Note: the PDK is modified. The flow below ran on ASAP7 with modified .lib files, in which the cells' delays, pin capacitances and power were randomly rescaled. The results are therefore not those of the original ASAP7. The other PDK files (.lef, .gds, wire RC) are unchanged.

## config.mk

```make
export PLATFORM = asap7
export DESIGN_NAME = wb_rr_arbiter
export DESIGN_NICKNAME = d
export VERILOG_FILES = /design/src/rtl/wb_arb_pkg.sv /design/src/rtl/wb_rr_picker.sv /design/src/rtl/wb_rr_arbiter.sv
export SDC_FILE = /design/constraint.sdc
export NUM_CORES = 1
export LEC_CHECK = 0
export BC_NLDM_LIB_FILES = /design/modified/asap7sc7p5t_AO_RVT_FF_nldm_211120.lib /design/modified/asap7sc7p5t_INVBUF_RVT_FF_nldm_220122.lib /design/modified/asap7sc7p5t_OA_RVT_FF_nldm_211120.lib /design/modified/asap7sc7p5t_SIMPLE_RVT_FF_nldm_211120.lib /design/modified/asap7sc7p5t_SEQ_RVT_FF_nldm_220123.lib
export BUFFER_PORTS_ARGS = -buffer_cell BUFx3_ASAP7_75t_R
export CELL_PAD_IN_SITES_DETAIL_PLACEMENT = 1
export CELL_PAD_IN_SITES_GLOBAL_PLACEMENT = 2
export CORE_ASPECT_RATIO = 2
export CORE_UTILIZATION = 23
export CORNER = BC
export DETAILED_ROUTE_END_ITERATION = 16
export PLACE_DENSITY = 0.95
export SLEW_MARGIN = 25
export SYNTH_ARGS = -nofsm -noshare
export SYNTH_HDL_FRONTEND = slang
export SYNTH_SLANG_ARGS = --single-unit
```

## constraint.sdc

```tcl
# times in ps, capacitances in fF
create_clock -name wb_clk_i -period 300 [get_ports wb_clk_i]
set_clock_uncertainty 10 [all_clocks]
set_input_delay 0 -clock wb_clk_i [delete_from_list [all_inputs] [get_ports wb_clk_i]]
set_output_delay 0 -clock wb_clk_i [all_outputs]
set_load 5 [all_outputs]
```

## src/rtl/wb_arb_pkg.sv

```systemverilog
// Shared Wishbone bus widths and arbiter FSM encoding.
package wb_arb_pkg;

  localparam int WB_ADR_W = 10;  // word address, bits [11:2] of the byte address
  localparam int WB_SEL_W = 4;
  localparam int WB_DAT_W = 32;

  typedef enum logic [1:0] {
    IDLE,     // no owner, waiting for any cyc
    OWN,      // granted master drives the slave port
    TMO_ERR,  // one-cycle err to the owner after a watchdog abort
    DRAIN     // slave cut off, waiting for the owner to drop cyc
  } arb_state_e;

endpackage

```

## src/rtl/wb_rr_picker.sv

```systemverilog
// Rotating-priority encoder: picks the first requester after the last grant.
module wb_rr_picker #(
  parameter int NUM_MASTERS = 4,
  parameter int IDX_W       = $clog2(NUM_MASTERS)
) (
  input  logic [NUM_MASTERS-1:0] req,
  input  logic [IDX_W-1:0]       last,
  output logic [NUM_MASTERS-1:0] gnt,
  output logic [IDX_W-1:0]       idx
);

  // Scan from farthest to nearest so the nearest requester after last wins.
  always_comb begin
    int k;
    // NOTE: every output gets a default before any branch, so no path can leave it unassigned and infer a latch.
    gnt = '0;
    idx = '0;
    k   = 0;
    for (int off = NUM_MASTERS; off >= 1; off--) begin
      k = int'(last) + off;
      if (k >= NUM_MASTERS) k = k - NUM_MASTERS;
      if (req[IDX_W'(k)]) begin
        gnt = NUM_MASTERS'(1) << k;
        idx = IDX_W'(k);
      end
    end
  end

endmodule

```

## src/rtl/wb_rr_arbiter.sv

```systemverilog
// Round-robin Wishbone arbiter: N masters share one slave port, with a
// watchdog that aborts a stalled transfer by returning err to its owner.
module wb_rr_arbiter
  import wb_arb_pkg::*;
#(
  parameter int NUM_MASTERS = 4,
  parameter int TIMEOUT     = 255
) (
  input  logic                            wb_clk_i,
  input  logic                            wb_rst_i,
  input  logic [NUM_MASTERS-1:0]          m_cyc_i,
  input  logic [NUM_MASTERS-1:0]          m_stb_i,
  input  logic [NUM_MASTERS-1:0]          m_we_i,
  input  logic [NUM_MASTERS*WB_ADR_W-1:0] m_adr_i,
  input  logic [NUM_MASTERS*WB_SEL_W-1:0] m_sel_i,
  input  logic [NUM_MASTERS*WB_DAT_W-1:0] m_dat_i,
  output logic [WB_DAT_W-1:0]             m_dat_o,
  output logic [NUM_MASTERS-1:0]          m_ack_o,
  output logic [NUM_MASTERS-1:0]          m_err_o,
  output logic [NUM_MASTERS-1:0]          gnt_o,
  output logic                            s_cyc_o,
  output logic                            s_stb_o,
  output logic                            s_we_o,
  output logic [WB_ADR_W-1:0]             s_adr_o,
  output logic [WB_SEL_W-1:0]             s_sel_o,
  output logic [WB_DAT_W-1:0]             s_dat_o,
  input  logic [WB_DAT_W-1:0]             s_dat_i,
  input  logic                            s_ack_i,
  input  logic                            s_err_i
);

  localparam int IDX_W = $clog2(NUM_MASTERS);
  // Width still 1 when the watchdog is disabled so the register stays legal.
  localparam int CNT_W = (TIMEOUT > 0) ? $clog2(TIMEOUT + 1) : 1;
  localparam logic [CNT_W-1:0] TMO_VAL  = CNT_W'(TIMEOUT);
  localparam logic [CNT_W-1:0] CNT_MAX  = '1;
  localparam logic [IDX_W-1:0] LAST_RST = IDX_W'(NUM_MASTERS - 1);

  arb_state_e               state_q, state_d;
  logic [NUM_MASTERS-1:0]   gnt_q, gnt_d;
  logic [IDX_W-1:0]         idx_q, idx_d;
  logic [IDX_W-1:0]         last_q, last_d;
  logic [CNT_W-1:0]         cnt_q, cnt_d;
  logic [CNT_W-1:0]         cnt_inc;
  logic [NUM_MASTERS-1:0]   pick_gnt;
  logic [IDX_W-1:0]         pick_idx;
  logic                     own;
  logic                     cyc_g;
  logic                     stb_g;
  logic                     stall;

  // Per-master views of the packed buses so the mux can index by grant.
  logic [WB_ADR_W-1:0] adr_a [NUM_MASTERS];
  logic [WB_SEL_W-1:0] sel_a [NUM_MASTERS];
  logic [WB_DAT_W-1:0] dat_a [NUM_MASTERS];

  for (genvar k = 0; k < NUM_MASTERS; k++) begin : g_unpack
    assign adr_a[k] = m_adr_i[k*WB_ADR_W +: WB_ADR_W];
    assign sel_a[k] = m_sel_i[k*WB_SEL_W +: WB_SEL_W];
    assign dat_a[k] = m_dat_i[k*WB_DAT_W +: WB_DAT_W];
  end

  wb_rr_picker #(
    .NUM_MASTERS (NUM_MASTERS),
    .IDX_W       (IDX_W)
  ) u_picker (
    .req  (m_cyc_i),
    .last (last_q),
    .gnt  (pick_gnt),
    .idx  (pick_idx)
  );

  assign own     = (state_q == OWN);
  assign cyc_g   = m_cyc_i[idx_q];
  assign stb_g   = m_stb_i[idx_q];
  assign stall   = stb_g & ~s_ack_i & ~s_err_i;
  assign cnt_inc = (cnt_q == CNT_MAX) ? cnt_q : cnt_q + CNT_W'(1);

  // State register plus grant, last-grant pointer and watchdog count.
  always_ff @(posedge wb_clk_i or posedge wb_rst_i) begin
    if (wb_rst_i) begin
      state_q <= IDLE;
      gnt_q   <= '0;
      idx_q   <= '0;
      last_q  <= LAST_RST;
      cnt_q   <= '0;
    end else begin
      // NOTE: non-blocking so every register samples pre-edge values; blocking here would make results depend on statement order.
      state_q <= state_d;
      gnt_q   <= gnt_d;
      idx_q   <= idx_d;
      last_q  <= last_d;
      cnt_q   <= cnt_d;
    end
  end

  // Next-state logic: grant, hold while cyc stays high, watchdog abort.
  always_comb begin
    state_d = state_q;
    gnt_d   = gnt_q;
    idx_d   = idx_q;
    last_d  = last_q;
    cnt_d   = '0;
    if (state_q != IDLE && !cyc_g) begin
      // Owner released: it becomes lowest priority for the next round.
      state_d = IDLE;
      gnt_d   = '0;
      last_d  = idx_q;
    end else begin
      case (state_q)
        IDLE: begin
          if (|m_cyc_i) begin
            state_d = OWN;
            gnt_d   = pick_gnt;
            idx_d   = pick_idx;
          end
        end
        OWN: begin
          // An ack/err in the cycle the count would hit TIMEOUT clears stall.
          if (stall) begin
            cnt_d = cnt_inc;
            if (TIMEOUT != 0 && cnt_inc == TMO_VAL) begin
              state_d = TMO_ERR;
              cnt_d   = '0;
            end
          end
        end
        TMO_ERR: state_d = DRAIN;
        DRAIN:   state_d = DRAIN;
        default: state_d = IDLE;
      endcase
    end
  end

  // Route slave ack/err to the owner; an abort forces a single err cycle.
  always_comb begin
    m_ack_o = '0;
    m_err_o = '0;
    case (state_q)
      OWN: begin
        m_ack_o = gnt_q & {NUM_MASTERS{s_ack_i}};
        m_err_o = gnt_q & {NUM_MASTERS{s_err_i}};
      end
      TMO_ERR: m_err_o = gnt_q;
      default: ;
    endcase
  end

  // The slave only sees the owner while in OWN; everything is zero otherwise.
  assign s_cyc_o = own & cyc_g;
  assign s_stb_o = own & stb_g;
  assign s_we_o  = own & m_we_i[idx_q];
  assign s_adr_o = own ? adr_a[idx_q] : '0;
  assign s_sel_o = own ? sel_a[idx_q] : '0;
  assign s_dat_o = own ? dat_a[idx_q] : '0;
  assign m_dat_o = s_dat_i;
  assign gnt_o   = gnt_q;

endmodule

```

## asap7_excerpts/config.mk

```make
# Excerpt of asap7/config.mk
# The design's config.mk overrides what is set with ?=.
export DONT_USE_CELLS          = *x1p*_ASAP7* *xp*_ASAP7*
export DONT_USE_CELLS          += SDF* ICG*
export IO_PLACER_H             ?= M4
export IO_PLACER_V             ?= M5
export PLACE_DENSITY ?= 0.60
export MIN_ROUTING_LAYER       ?= M2
export MIN_CLK_ROUTING_LAYER   ?= M4
export MAX_ROUTING_LAYER       ?= M7
```

## asap7_excerpts/tech.lef

```lef
# Excerpt of asap7/lef/asap7_tech_1x_201209.lef
LAYER M2
  TYPE ROUTING ;
  DIRECTION HORIZONTAL ;
  WIDTH 0.018 ;
  PITCH 0.045 0.036 ;
END M2
LAYER M3
  TYPE ROUTING ;
  DIRECTION VERTICAL ;
  PITCH 0.036 ;
  WIDTH 0.018 ;
END M3
LAYER M4
  TYPE ROUTING ;
  DIRECTION HORIZONTAL ;
  PITCH 0.048 ;
  WIDTH 0.024 ;
END M4
LAYER M5
  TYPE ROUTING ;
  DIRECTION VERTICAL ;
  PITCH 0.048 ;
  WIDTH 0.024 ;
END M5
LAYER M6
  TYPE ROUTING ;
  DIRECTION HORIZONTAL ;
  PITCH 0.064 ;
  WIDTH 0.032 ;
END M6
LAYER M7
  TYPE ROUTING ;
  DIRECTION VERTICAL ;
  PITCH 0.064 ;
  WIDTH 0.032 ;
  TYPE ROUTING ;
  DIRECTION VERTICAL ;
END M7
# Excerpt of asap7/lef/asap7sc7p5t_28_R_1x_220121a.lef
SITE asap7sc7p5t
  CLASS CORE ;
  SIZE 0.054 BY 0.270 ;
END asap7sc7p5t
```

## asap7_excerpts/setRC.tcl

```tcl
# Excerpt of asap7/setRC.tcl
# Resistance in kohm and capacitance in fF, per um of wire. Final timing uses extracted values instead.
set_layer_rc -layer M2 -resistance 4.62311E-02 -capacitance 1.84542E-01
set_layer_rc -layer M3 -resistance 3.63251E-02 -capacitance 1.53955E-01
set_layer_rc -layer M4 -resistance 2.03083E-02 -capacitance 1.89434E-01
set_layer_rc -layer M5 -resistance 1.93005E-02 -capacitance 1.71593E-01
set_layer_rc -layer M6 -resistance 1.18619E-02 -capacitance 1.76146E-01
set_layer_rc -layer M7 -resistance 1.25311E-02 -capacitance 1.47030E-01
set_wire_rc -signal -resistance 3.23151E-02 -capacitance 1.73323E-01
set_wire_rc -clock -resistance 5.13971E-02 -capacitance 1.44549E-01
```

## asap7_excerpts/modified/cells.lib

```liberty
/* modified .lib (not the original values) */
/* Excerpt of the modified library that the flow read. Cells: for some kinds of gate, the type with
   the most total area after synthesis of run 1. Some cells of the worst setup path after layout of
   run 1 are included. Some of that path's arcs have their delay table, with only the index points
   near the path's slews and loads. Of an arc's conditions, only those that set its delay on the
   path are kept. The other tables are samples, cut to their first index points. All files have the
   units and conditions of the first. Everything else is left out. */
/* /design/modified/asap7sc7p5t_AO_RVT_FF_nldm_211120.lib (modified) */
library (asap7sc7p5t_AO_RVT_FF_nldm_211120) {
  delay_model : table_lookup;
  capacitive_load_unit (1,ff);
  leakage_power_unit : "1pW";
  time_unit : "1ps";
  voltage_unit : "1V";
  input_threshold_pct_fall : 50;
  input_threshold_pct_rise : 50;
  nom_voltage : 0.77;
  output_threshold_pct_fall : 50;
  output_threshold_pct_rise : 50;
  slew_lower_threshold_pct_fall : 10;
  slew_lower_threshold_pct_rise : 10;
  slew_upper_threshold_pct_fall : 90;
  slew_upper_threshold_pct_rise : 90;
  lu_table_template (delay_template_7x7_x1) {
    variable_1 : input_net_transition;
    variable_2 : total_output_net_capacitance;
  }
  power_lut_template (power_template_7x7_x1) {
    variable_1 : input_transition_time;
    variable_2 : total_output_net_capacitance;
  }
  cell (AO21x1_ASAP7_75t_R) {
    area : 0.08748;
    leakage_power () {
      value : 56.5904;
    }
    pin (Y) {
      direction : output;
      function : "(A1 * A2) + (B)";
      max_capacitance : 46.08;
      timing () {
        related_pin : "B";
        timing_sense : positive_unate;
        timing_type : combinational;
        when : "(!A1 * A2)";
        cell_fall (delay_template_7x7_x1) {
          index_1 ("5, 10");
          index_2 ("0.72, 1.44");
          values ( \
            "14.836, 16.9972", \
            "15.9397, 18.1025" \
          );
        }
      }
      internal_power () {
        related_pin : "B";
        when : "(!A1 * !A2)";
        rise_power (power_template_7x7_x1) {
          index_1 ("5, 10, 20");
          index_2 ("0.72, 1.44, 2.88");
          values ( \
            "0.189336, 0.198243, 0.205968", \
            "0.180245, 0.187574, 0.195569", \
            "0.174922, 0.181566, 0.190009" \
          );
        }
      }
    }
    pin (A1) {
      direction : input;
      capacitance : 0.471206;
      rise_capacitance : 0.471206;
      fall_capacitance : 0.464814;
    }
    pin (A2) {
      direction : input;
      capacitance : 0.481971;
      rise_capacitance : 0.481971;
      fall_capacitance : 0.481841;
    }
    pin (B) {
      direction : input;
      capacitance : 0.482192;
      rise_capacitance : 0.476382;
      fall_capacitance : 0.482192;
    }
  }
}
/* /design/modified/asap7sc7p5t_INVBUF_RVT_FF_nldm_220122.lib (modified) */
library (asap7sc7p5t_INVBUF_RVT_FF_nldm_211120) {
  lu_table_template (delay_template_7x7_x1) {
    variable_1 : input_net_transition;
    variable_2 : total_output_net_capacitance;
  }
  cell (BUFx2_ASAP7_75t_R) {
    area : 0.0729;
    leakage_power () {
      value : 81.7599;
    }
    pin (Y) {
      direction : output;
      function : "A";
      max_capacitance : 92.16;
    }
    pin (A) {
      direction : input;
      capacitance : 0.519338;
      rise_capacitance : 0.519338;
      fall_capacitance : 0.519035;
    }
  }
  cell (BUFx3_ASAP7_75t_R) {
    area : 0.08748;
    pin (Y) {
      direction : output;
      function : "A";
      max_capacitance : 92.16;
      timing () {
        related_pin : "A";
        timing_sense : positive_unate;
        timing_type : combinational;
        cell_fall (delay_template_7x7_x1) {
          index_1 ("10, 20");
          index_2 ("2.88, 5.76, 11.52");
          values ( \
            "16.1708, 19.0159, 24.0555", \
            "19.4054, 22.2558, 27.3088" \
          );
        }
      }
    }
    pin (A) {
      direction : input;
      capacitance : 0.624162;
      rise_capacitance : 0.624029;
      fall_capacitance : 0.624162;
    }
  }
  cell (INVx1_ASAP7_75t_R) {
    area : 0.04374;
    leakage_power () {
      value : 29.0284;
    }
    pin (Y) {
      direction : output;
      function : "!A";
      max_capacitance : 46.08;
      timing () {
        related_pin : "A";
        timing_sense : negative_unate;
        timing_type : combinational;
        cell_rise (delay_template_7x7_x1) {
          index_1 ("5, 10");
          index_2 ("0.72, 1.44");
          values ( \
            "5.35398, 7.38976", \
            "6.87759, 9.12331" \
          );
        }
      }
    }
    pin (A) {
      direction : input;
      capacitance : 0.587996;
      rise_capacitance : 0.587963;
      fall_capacitance : 0.587996;
    }
  }
}
/* /design/modified/asap7sc7p5t_OA_RVT_FF_nldm_211120.lib (modified) */
library (asap7sc7p5t_OA_RVT_FF_nldm_211120) {
  lu_table_template (delay_template_7x7_x1) {
    variable_1 : input_net_transition;
    variable_2 : total_output_net_capacitance;
  }
  cell (OA211x2_ASAP7_75t_R) {
    area : 0.11664;
    leakage_power () {
      value : 82.4025;
    }
    pin (Y) {
      direction : output;
      function : "(A1 * B * C) + (A2 * B * C)";
      max_capacitance : 92.16;
      timing () {
        related_pin : "B";
        timing_sense : positive_unate;
        timing_type : combinational;
        when : "(A1 * A2 * C)";
        cell_fall (delay_template_7x7_x1) {
          index_1 ("5, 10");
          index_2 ("1.44, 2.88");
          values ( \
            "21.2238, 23.6133", \
            "22.5382, 24.925" \
          );
        }
      }
    }
    pin (A1) {
      direction : input;
      capacitance : 0.497873;
      rise_capacitance : 0.493708;
      fall_capacitance : 0.497873;
    }
    pin (A2) {
      direction : input;
      capacitance : 0.524785;
      rise_capacitance : 0.524462;
      fall_capacitance : 0.524785;
    }
    pin (B) {
      direction : input;
      capacitance : 0.402056;
      rise_capacitance : 0.402056;
      fall_capacitance : 0.395868;
    }
    pin (C) {
      direction : input;
      capacitance : 0.41148;
      rise_capacitance : 0.41148;
      fall_capacitance : 0.404011;
    }
  }
}
/* /design/modified/asap7sc7p5t_SIMPLE_RVT_FF_nldm_211120.lib (modified) */
library (asap7sc7p5t_SIMPLE_RVT_FF_nldm_250407) {
  lu_table_template (delay_template_7x7) {
    variable_1 : input_net_transition;
    variable_2 : total_output_net_capacitance;
  }
  power_lut_template (power_template_7x7) {
    variable_1 : input_transition_time;
    variable_2 : total_output_net_capacitance;
  }
  cell (AND2x2_ASAP7_75t_R) {
    area : 0.08748;
    cell_leakage_power : 54.8337;
    leakage_power () {
      value : 54.8337;
    }
    pin (Y) {
      direction : output;
      function : "(A * B)";
      max_capacitance : 92.16;
      timing () {
        related_pin : "A";
        timing_sense : positive_unate;
        timing_type : combinational;
        cell_fall (delay_template_7x7) {
          index_1 ("40, 80, 160");
          index_2 ("1.44, 2.88, 5.76");
          values ( \
            "24.0783, 26.3411, 30.1116", \
            "31.2384, 33.69, 37.6076", \
            "41.571, 44.299, 48.5221" \
          );
        }
      }
      internal_power () {
        related_pin : "B";
        rise_power (power_template_7x7) {
          index_1 ("5, 10");
          index_2 ("1.44, 2.88, 5.76");
          values ( \
            "0.692969, 0.71611, 0.738383", \
            "0.68249, 0.702718, 0.727244" \
          );
        }
      }
    }
    pin (A) {
      direction : input;
      capacitance : 0.41849;
      rise_capacitance : 0.41849;
      fall_capacitance : 0.410135;
    }
    pin (B) {
      direction : input;
      capacitance : 0.426988;
      rise_capacitance : 0.426343;
      fall_capacitance : 0.426988;
    }
  }
  cell (NAND2x1_ASAP7_75t_R) {
    area : 0.08748;
    cell_leakage_power : 74.4833;
    leakage_power () {
      value : 74.4833;
    }
    pin (Y) {
      direction : output;
      function : "(!A) + (!B)";
      max_capacitance : 46.08;
      timing () {
        related_pin : "A";
        timing_sense : negative_unate;
        timing_type : combinational;
        cell_rise (delay_template_7x7) {
          index_1 ("5, 10, 20");
          index_2 ("0.72, 1.44");
          values ( \
            "7.057, 8.87905", \
            "8.54852, 10.3815", \
            "11.1878, 13.3687" \
          );
        }
      }
    }
    pin (A) {
      direction : input;
      capacitance : 0.809235;
      rise_capacitance : 0.809235;
      fall_capacitance : 0.783983;
    }
    pin (B) {
      direction : input;
      capacitance : 0.810412;
      rise_capacitance : 0.809205;
      fall_capacitance : 0.810412;
    }
  }
  cell (NOR2x1_ASAP7_75t_R) {
    area : 0.08748;
    cell_leakage_power : 37.6158;
    leakage_power () {
      value : 37.6158;
    }
    pin (Y) {
      direction : output;
      function : "(!A * !B)";
      max_capacitance : 46.08;
      timing () {
        related_pin : "A";
        timing_sense : negative_unate;
        timing_type : combinational;
        cell_rise (delay_template_7x7) {
          index_1 ("5, 10");
          index_2 ("0.72, 1.44");
          values ( \
            "7.89409, 10.0919", \
            "9.31204, 11.58" \
          );
        }
      }
    }
    pin (A) {
      direction : input;
      capacitance : 1.00228;
      rise_capacitance : 0.96853;
      fall_capacitance : 1.00228;
    }
    pin (B) {
      direction : input;
      capacitance : 1.01585;
      rise_capacitance : 1.01585;
      fall_capacitance : 1.01405;
    }
  }
  cell (OR2x2_ASAP7_75t_R) {
    area : 0.08748;
    cell_leakage_power : 138.839;
    leakage_power () {
      value : 138.839;
    }
    pin (Y) {
      direction : output;
      function : "(A) + (B)";
      max_capacitance : 92.16;
      timing () {
        related_pin : "B";
        timing_sense : positive_unate;
        timing_type : combinational;
        cell_fall (delay_template_7x7) {
          index_1 ("5, 10");
          index_2 ("1.44, 2.88");
          values ( \
            "17.0363, 19.6059", \
            "18.6015, 21.1757" \
          );
        }
      }
    }
    pin (A) {
      direction : input;
      capacitance : 0.453554;
      rise_capacitance : 0.443594;
      fall_capacitance : 0.453554;
    }
    pin (B) {
      direction : input;
      capacitance : 0.451913;
      rise_capacitance : 0.451913;
      fall_capacitance : 0.451462;
    }
  }
  cell (TIEHIx1_ASAP7_75t_R) {
    area : 0.04374;
    cell_leakage_power : 0.977276;
    leakage_power () {
      value : 0.977276;
    }
    pin (H) {
      direction : output;
      function : "1";
    }
  }
  cell (XNOR2x2_ASAP7_75t_R) {
    area : 0.16038;
    cell_leakage_power : 121.948;
    leakage_power () {
      value : 121.948;
    }
    pin (Y) {
      direction : output;
      function : "(A * B) + (!A * !B)";
      max_capacitance : 92.16;
      timing () {
        related_pin : "A";
        timing_sense : non_unate;
        timing_type : combinational;
        cell_rise (delay_template_7x7) {
          index_1 ("5, 10");
          index_2 ("1.44, 2.88, 5.76");
          values ( \
            "19.6985, 21.8526, 25.7198", \
            "20.7962, 22.9553, 26.8187" \
          );
        }
      }
    }
    pin (A) {
      direction : input;
      capacitance : 0.833325;
      rise_capacitance : 0.828389;
      fall_capacitance : 0.833325;
    }
    pin (B) {
      direction : input;
      capacitance : 0.781042;
      rise_capacitance : 0.781042;
      fall_capacitance : 0.707027;
    }
  }
}
/* /design/modified/asap7sc7p5t_SEQ_RVT_FF_nldm_220123.lib (modified) */
library (asap7sc7p5t_SEQ_RVT_FF_nldm_220123) {
  lu_table_template (delay_template_7x7) {
    variable_1 : input_net_transition;
    variable_2 : total_output_net_capacitance;
  }
  power_lut_template (passive_power_template_7x1) {
    variable_1 : input_transition_time;
  }
  cell (DFFASRHQNx1_ASAP7_75t_R) {
    area : 0.37908;
    leakage_power () {
      value : 253.592;
    }
    pin (QN) {
      direction : output;
      function : "IQN";
      max_capacitance : 46.08;
      timing () {
        related_pin : "CLK";
        timing_sense : non_unate;
        timing_type : rising_edge;
        cell_fall (delay_template_7x7) {
          index_1 ("10, 20");
          index_2 ("0.72, 1.44, 2.88, 5.76");
          values ( \
            "47.5682, 52.4724, 60.3681, 72.4061", \
            "51.071, 55.9674, 63.8739, 75.9125" \
          );
        }
      }
    }
    pin (CLK) {
      direction : input;
      capacitance : 0.447805;
      rise_capacitance : 0.447805;
      fall_capacitance : 0.447633;
      internal_power () {
        when : "(!D * !RESETN * !SETN * !QN)";
        rise_power (passive_power_template_7x1) {
          index_1 ("5, 10, 20");
          values ( \
            "0.35457, 0.34944, 0.34447" \
          );
        }
      }
    }
    pin (D) {
      direction : input;
      capacitance : 0.554852;
      rise_capacitance : 0.554852;
      fall_capacitance : 0.552255;
    }
    pin (RESETN) {
      direction : input;
      capacitance : 0.714589;
      rise_capacitance : 0.714589;
      fall_capacitance : 0.71227;
    }
    pin (SETN) {
      direction : input;
      capacitance : 1.03637;
      rise_capacitance : 1.03428;
      fall_capacitance : 1.03637;
    }
    ff (IQN,IQNN) {
      clear : "!SETN";
      clocked_on : "CLK";
      next_state : "!D";
      preset : "!RESETN";
    }
  }
}
```

# results with the modified .lib
The excerpt's cells in the synthesized netlist of run 1

Cells by type:

| library cell     | count | area (um^2) |
|---|---|---|
| AO21x1           | 103   | 9.010 |
| AND2x2           | 100   | 8.748 |
| DFFASRHQNx1      | 18    | 6.823 |
| OA211x2          | 52    | 6.065 |
| BUFx2            | 72    | 5.249 |
| OR2x2            | 52    | 4.549 |
| NAND2x1          | 13    | 1.137 |
| NOR2x1           | 11    | 0.962 |
| INVx1            | 21    | 0.919 |
| XNOR2x2          | 1     | 0.160 |
| TIEHIx1          | 1     | 0.044 |
| other types (17) | 61    | 7.203 |
| all cells        | 505   | 50.870 |

Cell delays on the worst setup path of the routed design of run 1

Extracted parasitics: loads include the wires, and delays are computed at the effective capacitance, not at the whole load.

Kind: flip-flop to output port
Clock arrival at the launching flip-flop: 39.5 ps

Arcs:

| library cell | pins    | edges      | input wire delay (ps) | input slew (ps) | fanout | output load (fF) | arc delay (ps) | output arrival (ps) |
|---|---|---|---|---|---|---|---|---|
| DFFASRHQNx1  | CLK->QN | rise->fall | 0.0                   | 15.1            | 2      | 2.41             | 59.6           | 99.1 |
| BUFx6f       | A->Y    | fall->fall | 0.1                   | 31.0            | 102    | 59.15            | 31.3           | 130.5 |
| AND2x2       | A->Y    | fall->fall | 39.6                  | 132.3           | 1      | 0.72             | 36.7           | 206.7 |
| AO21x1       | B->Y    | fall->fall | 0.1                   | 9.1             | 1      | 0.56             | 15.2           | 222.0 |
| OR2x2        | B->Y    | fall->fall | 0.0                   | 7.7             | 1      | 0.47             | 16.1           | 238.2 |
| OA211x2      | B->Y    | fall->fall | 0.0                   | 6.1             | 1      | 1.03             | 20.8           | 259.1 |
| BUFx3        | A->Y    | fall->fall | 0.2                   | 11.2            | 1      | 5.16             | 18.5           | 277.8 |

Arrival time: 278.2 ps
Data required time: 290.0 ps
Path slack: 11.8 ps

# results with the modified .lib
==> flow_summary.yaml, run 1 <==
timing:
  period_share: 0.961
  hold_violations: 0
  max_slew.worst_pin.slew_ps: 149
  setup_viol: 0
  rsz0062_at_grt: "false"
  finalSetupTns_ps: 0
  fin_crit_ps: 288
  drv_slew: 0
  max-slew-margin-rel: 0.534
  max_freq_mhz: 3470
  finalHoldWorstSlack_ps: 1.68
logic_synthesis:
  synth-seq-cells: 18
  synth_area_leaders: "AO21x1 (18%), AND2x2 (17%), DFFASRHQNx1 (13%)"
  synthAdderAreaFrac: 0
  yosys.area.top_type_share: 0.177
  yosysSeqAreaShare: 0.134
  yosys.area_share.simple: 0.353
  ys.flop_type: "DFFASRHQNx1"
  synth_comb_area_leader: "compound AO/OA/AOI/OAI gates"
  synth.avg_cell_area_um2: 0.101
  ys_types: 28
  yosys_warnings: 1
  syn-cell-area_um2: 50.9
  synthCells: 505
  synth-compound-area-share: 0.385
  synth-async-reset-ratio: 1.00
  synth_top_area_cell: "AO21x1"
  synth_xor_area_frac: 0.00315
critical_path:
  worstSetupPathType: "register to primary output"
  crit_fanout: 102
  crit_required_ps: 290
  reg2reg_slack_ps: 16
  worstReg2RegEnd: "cnt_q[6]"
  reg2reg_depth: 9
  critPathCaptureType: "primary output"
  cp-start-kind: "register"
  worst_ep_arrival_time_ps: 278
  reg2reg_from: "idx_q[0]"
clock_tree:
  cts_setup_buffers: 0
  h-tree-depth: 1
  cts_tree: "built"
  cts_resized: 0
  cts_root_buf: "BUFx4"
  numCtsBuffers: 3
  clk_latency_ps: 40
  cts.path.max_buffers: 2
  cts.sink_count: 18
  path_clk_slew_ps: 15
drt:
  first_pass_iters: 4
  antenna_left: 0
  num_vias: 5722
  routedWlPerCell_um: 2.28
  drt-vias-per-instance: 6.13
  drc: 0
  drt_wl_total_um: 2130
  initialDrtViolationCount: 106
pwr:
  ir_drop_v: 0.00809
  p_leak_nw: 46.4
  total_power_mw: 2.23
  p_per_area_nw_per_um2: 28300
finish:
  antenna_cells: 0
  syn2layout_area_growth_pct: 55.4
  final_util: 0.363
  most-common-layout-cells: "BUFx3 (264), AO21x1 (103), AND2x2 (100)"
  final_nets: 1013
  drive_above_1_share: 0.710
  fin_cells: 934
  final_common_cell: "BUFx3"
grt:
  grt_max_degree: 103
  grt_pass1_wl_um: 3150
  grt_usage: 0.0865
  overflow: 0
  grt_pass1_vias: 5930
placed_design:
  dp_hpwl_um: 1630
  gp_congestion: 0.538
  io_buffers: 260
  place_inst: 869
run:
  drv_cap: 0
floorplan:
  core_area_um2: 218
  io_pins: 325
  die_w_um: 12.5
  fp.dieArea_um2: 288
  die_y_um: 23.0
  row_count: 77
  start_util: 0.234
hold_path:
  hold_path_end: "cnt_q[7]"
  min_path_type: "input pin to register"
  min_path_cells: 6
  worstHoldStart: "m_stb_i[0]"
status:
  outcome: "finished, final reports clean"
-- worst max path at each step --
stage	startpoint	end	slack, ps	cells after the start
CTS	idx_q[0]	state_q[1]	32	9
global route	idx_q[0]	s_dat_o[31]	5	6
floorplan	idx_q[1]	cnt_q[3]	79	5
global placement	idx_q[0]	cnt_q[1]	66	6
detailed placement	idx_q[0]	cnt_q[1]	66	6
finish	idx_q[0]	s_dat_o[31]	12	6
-- state kept, by name, indices dropped and copies added, names as in the netlist --
register  cells
cnt_q         8
gnt_o         4
idx_q         2
last_q        2
state_q       2
-- through the flow --
stage	area, um2	setup slack [ps]
after detailed placement	74.1	65.9
after global placement	74.1	66.2
after global routing	79.0	5.48
final	79.0	11.8
after CTS	79.0	32.4
after floorplan	51.6	78.9
-- per-layer routing --
metal	GRT usage	wire [um]	share of wire	up-vias
M1	-	-	-	2239
M2	0.156	597	0.28	2858
M3	0.178	1020	0.48	441
M4	0.0330	262	0.12	184
M5	0.0563	242	0.11	0
M6	0	0	0	0
M7	0	0	0	-
-- synth_stat cells, types with 3 or more instances --
master / number
AO21x1: 103
AND2x2: 100
BUFx2: 72
OA211x2: 52
OR2x2: 52
INVx1: 21
DFFASRHQNx1: 18
NAND2x1: 13
OA21x2: 12
NOR2x1: 11
OR3x1: 10
AOI21x1: 8
OAI21x1: 6
AND3x1: 5
OR4x1: 4
AO221x1: 3
-- kinds of logic (layout without fill, tap and decap cells) --
logic type / count (synthesis) / after routing
buffers and inverters: 94 / 352
DFF: 18 / 18
AOI/OAI and AO/OA: 191 / 191
other: 1 / 18
xor gates and xnor gates: 1 / 1
and+or+nand+nor: 200 / 200
-- worst max-delay path, stage by stage (launching register included) --
cell and delay [ps]:
DFFASRHQNx1 60, BUFx6f 31, AND2x2 37, AO21x1 15
OR2x2 16, OA211x2 21, BUFx3 19
-- what timing repair did --
item                                    CTS  global route
endpoints found under the setup margin    0             0
hold endpoints to repair                 66             0
hold buffers                             61             0
-- area by class of cell --
type | count | area [um2]
well taps | 154 | 4.49
repair buffers | 327 | 27.8
inverters | 21 | 0.933
fillers | 1513 | 139
clock buffers | 4 | 0.481
flip-flops and latches | 18 | 6.82
multi-input cells | 392 | 37.7
tie cells | 18 | 0.787
-- power breakdown --
group | total, mW | switching [mW] | internal (mW)
clock | 0.0779 | 0.0270 | 0.0509
sequential | 0.152 | 0.0370 | 0.115
combinational | 2.00 | 0.805 | 1.20
No activity file was read; power rests on OpenSTA's default activity.
==> run 2, diff against run 1 <==
- ABC_CLOCK_PERIOD_IN_PS: default -> 300
- CORE_UTILIZATION: 23 -> 24
- SYNTH_HIERARCHICAL: default -> 1
- SYNTH_MINIMUM_KEEP_SIZE: default -> 0
# results with the modified .lib
==> flow_summary.yaml, run 2 <==
status:
  outcome: "finished, final reports clean"
critical_path:
  crit_required_ps: 290
  max_stage_delay_ps: 62
  path_cells: "INVx3 > BUFx6f > AO21x1 > OR2x2 > OA211x2 > BUFx3"
  cp-start-kind: "register"
  cp_slowest_cell: "DFFASRHQNx1"
  crit_fanout: 51
  worst_ep_arrival_time_ps: 264
  path_delay_family: "buffers and inverters"
  critPathCaptureType: "primary output"
  worstSetupPathType: "register to primary output"
  cp_num_buf_inv: 3
floorplan:
  io_pins: 325
  row_count: 77
  core_area_um2: 218
  die_y_um: 23.1
  die_w_um: 12.5
  fp.dieArea_um2: 290
  start_util: 0.245
placed_design:
  dp_hpwl_um: 1640
  gp_congestion: 0.532
  place_inst: 881
  dp_slack_ps: 68.9
  io_buffers: 260
logic_synthesis:
  synth_top_area_cell: "AO21x1"
  synthCells: 520
  yosys.area.top_type_share: 0.172
  synth.avg_cell_area_um2: 0.103
  synth-async-reset-ratio: 1.00
  synthTopCellsByCount: "AO21x1 (105), AND2x2 (104), BUFx2 (68)"
  synth-seq-cells: 18
  synth_area_leaders: "AO21x1 (17%), AND2x2 (17%), DFFASRHQNx1 (13%)"
  ys.flop_type: "DFFASRHQNx1"
  yosysSeqAreaShare: 0.128
  yosys_warnings: 33
  syn-cell-area_um2: 53.4
  synth.most_common_cell: "AO21x1"
  ys_types: 38
drt:
  num_vias: 5889
  routedWlPerCell_um: 2.33
  drc: 0
  antenna_left: 0
  drt-vias-per-instance: 6.21
  initialDrtViolationCount: 85
  first_pass_iters: 3
  drt_wl_total_um: 2210
timing:
  hold_violations: 0
  period_share: 0.913
  max-slew-margin-rel: 0.721
  max_freq_mhz: 3650
  finalSetupTns_ps: 0
  fin_crit_ps: 274
  drv_slew: 0
  setup_viol: 0
  rsz0062_at_grt: "false"
  final.setup.worst_slack_ps: 26.2
  max_slew.worst_pin.slew_ps: 89.4
finish:
  most-common-layout-cells: "BUFx3 (265), AO21x1 (105), AND2x2 (104)"
  final_nets: 1028
  final_util: 0.373
  syn2layout_area_growth_pct: 51.9
  largest_register_ffs: 8
  drive_above_1_share: 0.713
  antenna_cells: 0
  fin_cells: 949
  fillers: 1525
  final_common_cell: "BUFx3"
  largest_register: "cnt_q"
clock_tree:
  cts_root_buf: "BUFx4"
  cts.path.max_buffers: 2
  cts_tree: "built"
  path_clk_slew_ps: 17
  h-tree-depth: 1
  cts.sink_count: 18
  cts_resized: 0
  numCtsBuffers: 3
  clk_latency_ps: 41
grt:
  overflow: 0
  grt_usage: 0.0884
  grt_pass1_wl_um: 3300
  grt_max_degree: 100
  grt_pass1_vias: 6127
pwr:
  ir_drop_v: 0.00735
  p_leak_nw: 46.3
  total_power_mw: 2.42
  p_per_area_nw_per_um2: 29800
run:
  drv_cap: 0
hold_path:
  min_path_type: "input pin to register"
-- run 2: worst min-delay path, cell delays in order --
cell      delay, ps
BUFx2            11
BUFx3            17
AO21x1           15
AOI221x1         11
INVx1             8
OAI22x1           6
-- run 2: path summary, 6_finish.rpt --
path                            start        end  slack [ps]  cells past startpoint
setup reg to reg             idx_q[1]   cnt_q[2]          43                      9
max in group asynchronous    wb_rst_i   cnt_q[1]         232                      8
min in group asynchronous    wb_rst_i   idx_q[0]           5                      7
setup / recovery             idx_q[1]     s_we_o          26                      6
hold / removal             m_cyc_i[3]   gnt_o[2]           2                      6
hold reg to reg             last_q[0]  last_q[0]          36                      1
-- run 2: final cells by class --
type,instances,area (um2),area share
clock buffers,4,0.481,0.00593
flip-flops and latches,18,6.82,0.0841
repair buffers,332,28.3,0.349
tie cells,18,0.787,0.00970
inverters,26,1.24,0.0153
multi-input cells,397,39.0,0.481
well taps,154,4.49,0.0553
-- run 2: metal layers --
| metal | GRT usage | wire length [um] | share of wire | vias to the layer above |
|---|---|---|---|---|
| M1 | - | - | - | 2302 |
| M2 | 0.159 | 701 | 0.32 | 2978 |
| M3 | 0.180 | 1040 | 0.47 | 417 |
| M4 | 0.0290 | 189 | 0.086 | 192 |
| M5 | 0.0655 | 272 | 0.12 | 0 |
| M6 | 0 | 0 | 0 | 0 |
| M7 | 0 | 0 | 0 | - |
-- run 2: logic make-up after synthesis --
group	synth area share
flops	0.128
simple gates	0.349
buf+inv	0.141
other cells	0.000819
compound gates	0.382
-- run 2: metrics by stage --
step	instance area (um2)	hold slack (ps)
after global placement	76.0	-9.90
final	81.2	2.39
after detailed placement	76.0	-9.90
after global routing	81.2	4.31
after CTS	81.2	1.41
after floorplan	54.2	-7.23
-- run 2: where the power goes --
| part | leakage, nW | internal, mW | switching, mW |
|---|---|---|---|
| clock | 0.358 | 0.0509 | 0.0276 |
| sequential | 2.57 | 0.105 | 0.0216 |
| combinational | 43.4 | 1.31 | 0.900 |
-- run 2: what timing repair did --
item | CTS | global route
hold buffers | 64 | 0
setup endpoints to repair | 0 | 0
endpoints found under the hold margin | 68 | 0
setup buffers | 0 | 0
